--- config.mk ---
export PLATFORM = ihp-sg13g2
export DESIGN_NAME = pps_monitor
export DESIGN_NICKNAME = d
export VERILOG_FILES = /design/src/rtl/pps_monitor.sv
export SDC_FILE = /design/constraint.sdc
export NUM_CORES = 1
export LEC_CHECK = 0
export BUFFER_PORTS_ARGS = -buffer_cell sg13g2_buf_4
export CAP_MARGIN = 20
export CORE_MARGIN = 20
export CORE_UTILIZATION = 35
export DETAILED_ROUTE_END_ITERATION = 16
export SLEW_MARGIN = 10
export SYNTH_ARGS = -nofsm -noshare
export SYNTH_HDL_FRONTEND = slang
export SYNTH_SLANG_ARGS = --single-unit
--- constraint.sdc ---
create_clock -name clk_50m -period 2.9 [get_ports clk_50m]
set_input_delay 0.29 -clock clk_50m [delete_from_list [all_inputs] [get_ports clk_50m]]
set_output_delay 0.29 -clock clk_50m [all_outputs]
set_load 0.01 [all_outputs]
--- src/rtl/pps_monitor.sv ---
// pps_monitor: receive side of the 1 Hz PPS interface.
// Measures the period between PPS rising edges and checks it against CLK_DIV +/- TOL.
// Declares lock after LOCK_CNT consecutive good periods.
// Regenerates a clean one-cycle pps_out and keeps a seconds count.
// When the input disappears it free-runs in holdover for up to HOLD_MAX ticks.
module pps_monitor #(
  parameter logic [31:0] CLK_DIV  = 32'd50_000_000,
  parameter logic [31:0] TOL      = 32'd5_000,
  parameter logic [3:0]  LOCK_CNT = 4'd3,
  parameter logic [15:0] HOLD_MAX = 16'd10
) (
  input  logic        clk_50m,
  input  logic        reset_n,
  input  logic        pps_in,
  output logic [31:0] period,
  output logic        period_valid,
  output logic        pps_out,
  output logic [15:0] second,
  output logic        locked,
  output logic        holdover,
  output logic        pps_missing,
  output logic [7:0]  err_cnt
);

  localparam logic [1:0] IDLE   = 2'd0;
  localparam logic [1:0] ACQ    = 2'd1;
  localparam logic [1:0] LOCKED = 2'd2;
  localparam logic [1:0] HOLD   = 2'd3;

  localparam logic [31:0] PER_LO = CLK_DIV - TOL;
  localparam logic [31:0] PER_HI = CLK_DIV + TOL;
  localparam logic [31:0] WRAP   = CLK_DIV - 32'd1;

  logic        s1, s2, s3;
  logic        rise, good, timeout;
  logic [31:0] cnt, cnt_inc;
  logic [1:0]  state, state_n;
  logic [3:0]  good_cnt, good_cnt_n;
  logic [31:0] hold_cnt, hold_cnt_n;
  logic [15:0] hold_sec, hold_sec_n;
  logic        tick, miss, err;

  assign rise    = s2 & ~s3;
  assign cnt_inc = (cnt == 32'hFFFF_FFFF) ? cnt : cnt + 32'd1;
  assign good    = (cnt_inc >= PER_LO) && (cnt_inc <= PER_HI);
  assign timeout = (cnt == PER_HI) && !rise;

  // Two-flop synchroniser for the asynchronous pin, plus one delay stage for edge detection
  always_ff @(posedge clk_50m or negedge reset_n) begin
    if (!reset_n) {s3, s2, s1} <= 3'b000;
    else          {s3, s2, s1} <= {s2, s1, pps_in};
  end

  // Next-state and event decode; a rise always takes priority over timeout or a holdover tick
  always_comb begin
    state_n    = state;
    good_cnt_n = good_cnt;
    hold_cnt_n = hold_cnt;
    hold_sec_n = hold_sec;
    tick       = 1'b0;
    miss       = 1'b0;
    err        = 1'b0;
    case (state)
      IDLE: begin
        if (rise) begin
          state_n    = ACQ;
          good_cnt_n = 4'd0;
        end
      end
      ACQ: begin
        if (rise) begin
          if (good) begin
            good_cnt_n = good_cnt + 4'd1;
            if (good_cnt + 4'd1 == LOCK_CNT) begin
              state_n = LOCKED;
              tick    = 1'b1;
            end
          end else begin
            good_cnt_n = 4'd0;
            err        = 1'b1;
          end
        end else if (timeout) begin
          state_n = IDLE;
          miss    = 1'b1;
          err     = 1'b1;
        end
      end
      LOCKED: begin
        if (rise) begin
          if (good) begin
            tick = 1'b1;
          end else begin
            state_n    = ACQ;
            good_cnt_n = 4'd0;
            err        = 1'b1;
          end
        end else if (timeout) begin
          state_n    = HOLD;
          miss       = 1'b1;
          err        = 1'b1;
          tick       = 1'b1;
          hold_cnt_n = 32'd0;
          hold_sec_n = 16'd1;
        end
      end
      default: begin
        if (rise) begin
          state_n    = ACQ;
          good_cnt_n = 4'd0;
        end else if (hold_cnt == WRAP) begin
          hold_cnt_n = 32'd0;
          if (hold_sec == HOLD_MAX) begin
            state_n = IDLE;
          end else begin
            tick       = 1'b1;
            hold_sec_n = hold_sec + 16'd1;
          end
        end else begin
          hold_cnt_n = hold_cnt + 32'd1;
        end
      end
    endcase
  end

  // State, counters and registered outputs
  always_ff @(posedge clk_50m or negedge reset_n) begin
    if (!reset_n) begin
      cnt          <= 32'd0;
      state        <= IDLE;
      good_cnt     <= 4'd0;
      hold_cnt     <= 32'd0;
      hold_sec     <= 16'd0;
      period       <= 32'd0;
      period_valid <= 1'b0;
      pps_out      <= 1'b0;
      second       <= 16'd0;
      locked       <= 1'b0;
      holdover     <= 1'b0;
      pps_missing  <= 1'b0;
      err_cnt      <= 8'd0;
    end else begin
      cnt          <= rise ? 32'd0 : cnt_inc;
      state        <= state_n;
      good_cnt     <= good_cnt_n;
      hold_cnt     <= hold_cnt_n;
      hold_sec     <= hold_sec_n;
      // A rise seen from IDLE has no preceding edge to measure against
      period_valid <= rise && (state != IDLE);
      if (rise && (state != IDLE)) period <= cnt_inc;
      pps_out      <= tick;
      if (tick) second <= second + 16'd1;
      pps_missing  <= miss;
      if (err && (err_cnt != 8'hFF)) err_cnt <= err_cnt + 8'd1;
      locked       <= (state_n == LOCKED);
      holdover     <= (state_n == HOLD);
    end
  end

endmodule

==> results of run 1 <==
==> final timing paths <==
path,startpoint,endpoint,slack [ns],cells past startpoint
max,cnt[21],second[2],0.30,11
min,s1,s2,0.19,0
max reg2reg,cnt[21],second[2],0.30,11
min reg2reg,s1,s2,0.19,0
max in group asynchronous,reset_n,period[28],2.03,4
min in group asynchronous,reset_n,hold_cnt[14],0.23,2
==> cell usage after synthesis (9+ instances only) <==
master / count
nand3_1: 41
nor2_1: 93
and2_1: 37
xor2_1: 30
buf_1: 37
and3_1: 12
o21ai_1: 59
a21o_1: 9
inv_1: 27
buf_2: 11
nor3_1: 23
nor4_1: 21
nand4_1: 33
xnor2_1: 34
and4_1: 15
mux2_1: 23
nand2_1: 87
nor2b_1: 14
buf_4: 20
or2_1: 12
a21oi_1: 39
nand2b_1: 18
buf_8: 9
nand3b_1: 10
dfrbpq_1: 150
==> layout make-up <==
class | count | area [µm²] | area share
multi-input cells | 632 | 6360 | 0.376
clock inverters | 10 | 54.4 | 0.00322
inverters | 27 | 147 | 0.00870
repair buffers | 137 | 1480 | 0.0875
clock buffers | 49 | 1500 | 0.0891
flip-flops and latches | 150 | 7350 | 0.435
==> sequential cells by signal (all words and copies together) (netlist names), 2 cells and up <==
| signal | count |
|---|---|
| period | 32 |
| cnt | 32 |
| second | 16 |
| hold_sec | 16 |
| state | 2 |
| hold_cnt | 32 |
| err_cnt | 8 |
| good_cnt | 4 |
==> power groups by stage <==
stage	clock network (mW)	registers [mW]	logic, mW
final	2.36	2.93	0.203
after global routing	2.50	2.93	0.223
after CTS	2.39	2.93	0.208
after detailed placement	0	2.95	0.206
after global placement	0	2.95	0.205
after floorplan	0	2.95	0.0933
==> per-stage QoR <==
| step | hold WS [ns] | worst slack (ns) |
|---|---|---|
| after floorplan | 0.184 | 0.678 |
| after global placement | 0.190 | 0.282 |
| after detailed placement | 0.186 | 0.219 |
| after CTS | 0.192 | 0.201 |
| after global routing | 0.195 | 0.0967 |
| final | 0.192 | 0.302 |
==> per-layer routing <==
metal / track usage / part of all wire
Metal2: 0.146 / 0.55
Metal4: 0 / 0.023
Metal5: 0 / 0.0012
Metal3: 0.0891 / 0.42
==> cell families (layout without fill, tap and decap cells) <==
kind of cell | after synthesis | count (layout) | synth area share
AND/OR/NAND/NOR | 427 | 427 | 0.263
AO/OA/AOI/OAI | 117 | 117 | 0.0763
buffers and inverters | 104 | 223 | 0.0691
flip-flops | 150 | 150 | 0.499
XOR/XNOR | 64 | 64 | 0.0631
multiplexers | 24 | 24 | 0.0297
==> worst reg2reg max path: cells and delay by family (launching register included) <==
family	cells	stage delay [ns]
AOI/OAI and AO/OA	2	0.56
muxes	1	0.20
and+or+nand+nor	5	1.10
DFF	1	0.27
xor gates and xnor gates	1	0.11
buffers and inverters	2	0.26
==> timing repair <==
| item | CTS | global route |
|---|---|---|
| hold buffers | 1 | 0 |
| endpoints found under the setup margin | 0 | 6 |
| endpoints found under the hold margin | 1 | 0 |
| setup buffers | 0 | 3 |
==> results.sh, run 1 <==
export IMPL_power_switching_share=0.157
export IMPL_cts_root_buf="buf_8"
export IMPL_setup_worst_path_start_class="flop"
export IMPL_antenna_found_initial=0
export IMPL_tritoncts="built"
export IMPL_critical_path_buf_inv_count=2
export IMPL_placementRows=53
export IMPL_tapCellCount=0
export IMPL_p_switching_uw=863
export IMPL_timing_critical_path_fanout_max=8
export IMPL_max_fanout_violation_count=1
export IMPL_detail_route_drc_violations=0
export IMPL_yosys_most_used_dff="dfrbpq_1"
export IMPL_initialDrtViolationCount=315
export IMPL_cts_sinks=150
export IMPL_mappedNetlistNets=889
export IMPL_routed_wire_length_per_instance_um=25.8
export IMPL_p_leak_nw=1600
export IMPL_crit_family="simple AND/OR/NAND/NOR gates"
export IMPL_area_growth_syn_to_layout_pct=14.7
export IMPL_stdcell_count=1005
export IMPL_metal3_wirelength_um=11000
export IMPL_part_of_the_total_power_dissipated_in_sequential_elements=0.533
export IMPL_grt_max_degree=17
export IMPL_outcome="complete, but fails checks"
export IMPL_groute_usage_overall=0.0571
export IMPL_avgSynthCellArea_um2=16.6
export IMPL_vias_in_the_first_global_route=6472
export IMPL_clkPwrFrac=0.430
export IMPL_placedInstanceArea_mm2=0.0153
export IMPL_layout_filler_cells=2510
export IMPL_power_density_mw_per_mm2=325
export IMPL_end_of_flow_core_utilization=0.412
export IMPL_grt_first_pass_wirelength_um=41300
export IMPL_drive_gt1_frac=0.121
export IMPL_floorplan_initialDensity=0.359
export IMPL_maxCapViolCount=0
export IMPL_hp_class="flop to flop"
export IMPL_synth_lib_cells_used_distinct=35
export IMPL_wl_metal2_um=14300
export IMPL_gp_congestion=0.503
export IMPL_critical_path_arrival_ns=2.84
export IMPL_crit_path_max_incr_delay_ns=0.32
export IMPL_layout_min_cycle_time_ns=2.60
export IMPL_clk_path_buf_depth=3
export IMPL_timing_worst_slew_pin_value_ns=0.387
export IMPL_die_width_um=245
export IMPL_combinationalPowerShare=0.037
export IMPL_placeableCoreArea_mm2=0.0410
export IMPL_critPathSlowestCell="nor4_1"
export IMPL_detail_route_antenna_nets=0
export IMPL_finalSetupTns_ns=0
export IMPL_worst_setup_hold_path_clk_slew_ns=0.02
export IMPL_worst_setup_path_type="flop to flop"
export IMPL_detail_route_vias_per_cell=6.29
export IMPL_numPortBuffers=63
export IMPL_dpl_hpwl_um=19700
export IMPL_wirelength_um=26000
export IMPL_post_synth_inst_count=886
export IMPL_ctsResizeCount=0
export IMPL_maxSlewViolCount=0
export IMPL_irDropWorstVdd_v=0.00558
export IMPL_cp_end_kind="flop"
export IMPL_violated_checks="fanout limit"
export IMPL_report_final_setup_viol=0
export IMPL_synth_top_area_frac=0.499
export IMPL_ys_seq_elements=150
export IMPL_period_share=0.896
export IMPL_report_final_hold_viol_count=0
export IMPL_report_power_total_mw=5.49
export IMPL_synth_sequential_area_ratio=0.499
export IMPL_worstPathCellList="nand3_1 > nor4_1 > and4_1 > mux2_1 > or4_1 > a221oi_1 > a21oi_2 > buf_4 > buf_1 > nor2_1 > xor2_1"
export IMPL_gr_total_overflow=0
export IMPL_synth_largest_area_cell="dfrbpq_1"
export IMPL_synthesis_area_mm2=0.0147
export IMPL_cp_data_required_time_ns=3.15
export IMPL_top_level_ports=64
export IMPL_synth_top_area_cells="dfrbpq_1 (50%), nor2_1 (4.6%), nand2_1 (4.3%)"
export IMPL_dr_pass1_iters=4
export IMPL_insertedDiodeCount=0
export IMPL_synth_warnings=1
export IMPL_metal4_wirelength_um=607
export IMPL_num_vias=6325
export IMPL_post_place_cells=942
export IMPL_final_cell_mix="dfrbpq_1 (150), nor2_1 (93), nand2_1 (87)"
export IMPL_worst_clock_skew_ns=0.0155
export IMPL_relSlewSlack=0.845
export IMPL_tritoncts_num_buffers=49
export IMPL_unrepaired_setup_endpoints_after_global_routing="false"
export IMPL_h_tree_depth=5
export IMPL_internal_power_mw=4.63
export IMPL_clk_insertion_delay_late_ns=0.37
export IMPL_die_y_um=245
export IMPL_postLayoutCellArea_mm2=0.0169
export IMPL_layout_cells_most_common="dfrbpq_1"
export IMPL_highest_attainable_clock_frequency_ghz=0.385
export IMPL_design_final_nets=1000
export IMPL_design_die_area_mm2=0.0601
Power figures use the tool's default switching activity.
==> run 2, diff against run 1 <==
--- a/config.mk
+++ b/config.mk
@@ -10,6 +10,8 @@
 export CORE_MARGIN = 20
 export CORE_UTILIZATION = 35
 export DETAILED_ROUTE_END_ITERATION = 16
+export GPL_ROUTABILITY_DRIVEN = 0
+export PLACE_DENSITY = 0.58
 export SLEW_MARGIN = 10
 export SYNTH_ARGS = -nofsm -noshare
 export SYNTH_HDL_FRONTEND = slang
==> run 2 against run 1 <==
- the run still ends with fanout limit unresolved
- sequential cell count unchanged
- clock-buffer cell count unchanged
- via count decreased by 0.22%
- sequential share of layout area is 0.13 points lower
- wire length is 1.4% higher
- worst setup slack got worse by 0.015 ns
- clock skew is 0.0068 ns lower
- clock power about the same
==> results.sh, run 2 (synthesized netlist as in run 1, its figures left out) <==
export IMPL_relSlewSlack=0.859
export IMPL_report_power_total_mw=5.49
export IMPL_unrepaired_setup_endpoints_after_global_routing="false"
export IMPL_hold_path_endpoint="s2"
export IMPL_design_die_area_mm2=0.0601
export IMPL_insertedDiodeCount=0
export IMPL_worst_clock_skew_ns=0.00867
export IMPL_maxSlewViolCount=0
export IMPL_vias_in_the_first_global_route=6626
export IMPL_min_delay_start="s1"
export IMPL_h_tree_depth=5
export IMPL_internal_power_mw=4.63
export IMPL_irDropWorstVdd_v=0.00503
export IMPL_wl_metal2_um=14300
export IMPL_r2r_slack_ns=0.29
export IMPL_metal3_wirelength_um=11600
export IMPL_timing_reg2reg_worst_path_depth=13
export IMPL_layout_min_cycle_time_ns=2.61
export IMPL_power_density_mw_per_mm2=324
export IMPL_detail_route_drc_violations=0
export IMPL_grt_max_degree=17
export IMPL_max_fanout_violation_count=1
export IMPL_tapCellCount=0
export IMPL_placementRows=53
export IMPL_ff_latch_area_mm2=0.00735
export IMPL_initialDrtViolationCount=249
export IMPL_antenna_found_initial=0
export IMPL_grt_first_pass_wirelength_um=43000
export IMPL_finalSetupTns_ns=0
export IMPL_clkPwrFrac=0.431
export IMPL_ctsResizeCount=0
export IMPL_worstHoldPathCells=0
export IMPL_cts_sinks=150
export IMPL_report_final_setup_viol=0
export IMPL_top_flop_regs="cnt (32), hold_cnt (32), period (32)"
export IMPL_maxCapViolCount=0
export IMPL_period_share=0.901
export IMPL_report_final_hold_viol_count=0
export IMPL_routed_wire_length_per_instance_um=26.0
export IMPL_drive_gt1_frac=0.119
export IMPL_cp_end_kind="flop"
export IMPL_timing_rr_end="second[4]"
export IMPL_cts_root_buf="buf_8"
export IMPL_clk_insertion_delay_late_ns=0.37
export IMPL_metal4_wirelength_um=430
export IMPL_power_switching_share=0.157
export IMPL_whs_ns=0.194
export IMPL_layout_filler_cells=2539
export IMPL_floorplan_initialDensity=0.359
export IMPL_top_level_ports=64
export IMPL_groute_usage_overall=0.0593
export IMPL_combinationalPowerShare=0.037
export IMPL_cp_data_required_time_ns=3.15
export IMPL_tritoncts="built"
export IMPL_violated_checks="fanout limit"
export IMPL_r2r_start="cnt[3]"
export IMPL_worst_setup_path_type="flop to flop"
export IMPL_timing_critical_path_fanout_max=8
export IMPL_final_cell_mix="dfrbpq_1 (150), nor2_1 (93), nand2_1 (87)"
export IMPL_p_switching_uw=862
export IMPL_outcome="complete, but fails checks"
export IMPL_gr_total_overflow=0
export IMPL_highest_attainable_clock_frequency_ghz=0.383
export IMPL_part_of_the_total_power_dissipated_in_sequential_elements=0.533
export IMPL_dpl_hpwl_um=20100
export IMPL_timing_worst_slew_pin_value_ns=0.353
export IMPL_clk_path_buf_depth=3
export IMPL_numPortBuffers=63
export IMPL_critical_path_arrival_ns=2.86
export IMPL_num_vias=6311
export IMPL_p_leak_nw=1590
export IMPL_setup_worst_path_start_class="flop"
export IMPL_detail_route_vias_per_cell=6.23
export IMPL_tritoncts_num_buffers=49
export IMPL_worst_setup_hold_path_clk_slew_ns=0.03
export IMPL_die_y_um=245
export IMPL_dr_pass1_iters=8
export IMPL_hp_class="flop to flop"
export IMPL_multiInputGateArea_mm2=0.00636
export IMPL_detail_route_antenna_nets=0
export IMPL_wirelength_um=26300
export IMPL_placeableCoreArea_mm2=0.0410
export IMPL_layout_cells_most_common="dfrbpq_1"
export IMPL_design_final_nets=1008
export IMPL_die_width_um=245
export IMPL_area_growth_syn_to_layout_pct=15.0
==> run 2: cell types whose count changed in the layout (fill, tap and decap cells not counted) <==
cell	change
buf_1	+9
buf_4	-1
==> run 2: per-layer routing <==
layer / share of wire / global-route usage
Metal2: 0.54 / 0.147
Metal3: 0.44 / 0.0956
Metal4: 0.016 / 0
Metal5: 0 / 0
==> run 2: critical path: stages, from the launching register on <==
cell and delay (ns):
dfrbpq_1 0.23, and4_1 0.25, nand4_1 0.32, buf_1 0.19, nor3_1 0.27, xor2_1 0.17, nand4_1 0.17, a221oi_1 0.18
buf_2 0.15, a21oi_2 0.13, buf_4 0.13, buf_1 0.10, nor2_1 0.09, xor2_1 0.11
==> run 2: stage by stage <==
step | cells | area, µm² | utilization | setup WS [ns]
final | 1013 | 16900 | 0.414 | 0.287
after global routing | 1013 | 16900 | 0.414 | 0.0927
after CTS | 1011 | 16900 | 0.413 | 0.166
after detailed placement | 951 | 15300 | 0.375 | 0.141
after global placement | 951 | 15300 | 0.375 | 0.201
after floorplan | 886 | 14700 | - | 0.678
==> run 2: final cells by class <==
type | instances | area share
repair buffers | 145 | 0.0902
inverters | 27 | 0.00868
clock inverters | 10 | 0.00321
multi-input cells | 632 | 0.375
flip-flops and latches | 150 | 0.434
clock buffers | 49 | 0.0888
==> run 2: how the worst max path moves through the flow <==
stage,startpoint,endpoint,slack [ns],depth (start not counted)
final,cnt[3],second[4],0.29,13
after global routing,cnt[3],locked,0.09,13
after CTS,cnt[3],second[4],0.17,12
after detailed placement,cnt[3],second[4],0.14,12
after global placement,cnt[3],second[1],0.20,12
after floorplan,cnt[3],second[11],0.68,15
==> run 2: what timing repair did <==
action                                  in CTS  in global routing
setup buffers                                0                  2
endpoints found under the hold margin        1                  0
hold buffers                                 1                  0
endpoints found under the setup margin       0                  5
==> run 2: power groups by stage <==
| stage | combinational, mW | sequential [mW] | clock, mW |
|---|---|---|---|
| floorplan | 0.0933 | 2.95 | 0 |
| global placement | 0.207 | 2.95 | 0 |
| detailed placement | 0.206 | 2.95 | 0 |
| CTS | 0.209 | 2.92 | 2.40 |
| global route | 0.225 | 2.93 | 2.51 |
| finish | 0.202 | 2.92 | 2.37 |
==> run 3, diff against run 2 <==
--- a/config.mk
+++ b/config.mk
@@ -7,6 +7,7 @@
 export LEC_CHECK = 0
 export BUFFER_PORTS_ARGS = -buffer_cell sg13g2_buf_4
 export CAP_MARGIN = 20
+export CORE_ASPECT_RATIO = 0.7
 export CORE_MARGIN = 20
 export CORE_UTILIZATION = 35
 export DETAILED_ROUTE_END_ITERATION = 16
==> constraint.sdc (replaced) <==
create_clock -name clk_50m -period 2.5 [get_ports clk_50m]
set_input_delay 0.25 -clock clk_50m [delete_from_list [all_inputs] [get_ports clk_50m]]
set_output_delay 0.25 -clock clk_50m [all_outputs]
set_load 0.01 [all_outputs]
==> run 3 against run 2 <==
- the flow still finishes with violations (fanout limit)
- clock-buffer cell count did not move
- hold slack barely moved
- wire length increased by 4.2%
- critical path type unchanged
- non-clock buffer count grew 20
- clock power rose by 16%
==> results.sh, run 3 (synthesized netlist as in run 1, its figures left out) <==
export IMPL_cts_root_buf="buf_8"
export IMPL_placementRows=44
export IMPL_worst_setup_path_type="flop to flop"
export IMPL_numPortBuffers=63
export IMPL_initialDrtViolationCount=287
export IMPL_timing_critical_path_fanout_max=5
export IMPL_critical_path_buf_inv_count=4
export IMPL_p_leak_nw=1570
export IMPL_multiInputGateArea_mm2=0.00640
export IMPL_stdcell_count=1033
export IMPL_top_level_ports=64
export IMPL_cp_data_required_time_ns=2.75
export IMPL_insertedDiodeCount=0
export IMPL_clk_insertion_delay_late_ns=0.37
export IMPL_critical_path_arrival_ns=2.58
export IMPL_tritoncts="built"
export IMPL_top_flop_regs="cnt (32), hold_cnt (32), period (32)"
export IMPL_vias_in_the_first_global_route=6799
export IMPL_report_final_hold_viol_count=0
export IMPL_hp_class="flop to flop"
export IMPL_unrepaired_setup_endpoints_after_global_routing="false"
export IMPL_layout_filler_cells=2479
export IMPL_relSlewSlack=0.803
export IMPL_h_tree_depth=5
export IMPL_maxSlewViolCount=0
export IMPL_cp_end_kind="flop"
export IMPL_report_final_setup_viol=0
export IMPL_tapCellCount=0
export IMPL_dpl_hpwl_um=21000
export IMPL_post_place_cells=968
export IMPL_gr_total_overflow=0
export IMPL_worst_setup_hold_path_clk_slew_ns=0.03
export IMPL_detail_route_vias_per_cell=6.22
export IMPL_r2r_start="cnt[7]"
export IMPL_whs_ns=0.194
export IMPL_grt_first_pass_wirelength_um=43500
export IMPL_num_vias=6426
export IMPL_period_share=0.932
export IMPL_max_fanout_violation_count=1
export IMPL_die_width_um=285
export IMPL_irDropWorstVdd_v=0.00501
export IMPL_critPathSlowestCell="or4_1"
export IMPL_antenna_found_initial=0
export IMPL_report_power_total_mw=6.38
export IMPL_setup_worst_path_start_class="flop"
export IMPL_die_y_um=212
export IMPL_violated_checks="fanout limit"
export IMPL_floorplan_initialDensity=0.362
export IMPL_design_final_nets=1028
export IMPL_crit_family="simple AND/OR/NAND/NOR gates"
export IMPL_maxCapViolCount=0
export IMPL_routed_wire_length_per_instance_um=26.6
export IMPL_placedInstanceArea_mm2=0.0155
export IMPL_grt_max_degree=17
export IMPL_tritoncts_num_buffers=49
export IMPL_highest_attainable_clock_frequency_ghz=0.429
export IMPL_layout_min_cycle_time_ns=2.33
export IMPL_worst_clock_skew_ns=0.00590
export IMPL_dr_pass1_iters=4
export IMPL_timing_worst_slew_pin_value_ns=0.494
export IMPL_power_density_mw_per_mm2=372
export IMPL_layout_cells_most_common="dfrbpq_1"
export IMPL_drive_gt1_frac=0.132
export IMPL_finalSetupTns_ns=0
export IMPL_detail_route_antenna_nets=0
export IMPL_placeableCoreArea_mm2=0.0407
export IMPL_crit_path_max_incr_delay_ns=0.23
export IMPL_outcome="complete, but fails checks"
export IMPL_area_growth_syn_to_layout_pct=16.6
export IMPL_ff_latch_area_mm2=0.00735
export IMPL_final_cell_mix="dfrbpq_1 (149), nor2_1 (92), buf_1 (90)"
export IMPL_groute_usage_overall=0.0605
export IMPL_min_delay_start="s1"
export IMPL_postLayoutCellArea_mm2=0.0172
export IMPL_cts_sinks=150
export IMPL_design_die_area_mm2=0.0603
export IMPL_crit_path_start="cnt[7]"
export IMPL_detail_route_drc_violations=0
export IMPL_worstPathCellList="and3_1 > nand4_1 > buf_4 > nor4_2 > mux2_2 > nand4_1 > or4_1 > a221oi_1 > buf_2 > a21oi_2 > buf_4 > buf_2 > nor3_1 > xor2_1"
export IMPL_clk_path_buf_depth=3
export IMPL_wirelength_um=27400
run 3: cell types whose count changed in the layout (fill, tap and decap cells not counted), sizes merged:
cell / before / now
buf: 193 / 213
run 3: layout make-up:
class / count / area share
clock buffer: 49 / 0.0876
clock inverter: 10 / 0.00317
inverter: 27 / 0.00856
timing repair buffer: 165 / 0.0996
sequential: 150 / 0.428
multi-input combinational: 632 / 0.373
run 3: repair_timing:
| action | in CTS | in global routing |
|---|---|---|
| hold buffers | 1 | 0 |
| resized for setup | 0 | 9 |
| hold endpoints to repair | 1 | 0 |
| endpoints found under the setup margin | 5 | 26 |
| setup buffers | 1 | 4 |
| pin swaps | 1 | 4 |
run 3: worst register-to-register path, stage delays in order, from the launching register on:
cell	delay, ns
dfrbpq_1	0.20
and3_1	0.17
nand4_1	0.15
buf_4	0.14
nor4_2	0.18
mux2_2	0.16
nand4_1	0.15
or4_1	0.23
a221oi_1	0.16
buf_2	0.14
a21oi_2	0.06
buf_4	0.10
buf_2	0.11
nor3_1	0.13
xor2_1	0.12
run 3: report_power, final:
part           internal [mW]  total (mW)  switching (mW)
logic                  0.118       0.252           0.134
clock network           1.91        2.74           0.834
registers               3.35        3.39          0.0388
run 3: worst paths after layout:
check	slack (ns)	cells past startpoint	to
worst min-delay path	0.19	0	s2
worst min register to register	0.19	0	s2
worst max-delay path	0.17	14	second[8]
max in group asynchronous	1.64	5	second[11]
worst max register to register	0.17	14	second[8]
min in group asynchronous	0.24	2	period[17]
run 3: metrics by stage:
stage                     utilization  setup slack, ns
after detailed placement        0.380          -0.0382
final                           0.422            0.170
after CTS                       0.419          0.00183
after global placement          0.380         -0.00108
after floorplan                     -            0.278
after global routing            0.422           0.0214
run 3: per-layer routing:
layer,share of wire,GRT usage,wire length [µm],vias up
Metal3,0.53,0.116,14500,65
Metal2,0.46,0.126,12700,2952
Metal5,0.00051,0,14,-
Metal1,-,-,-,3403
Metal4,0.0090,0,246,6
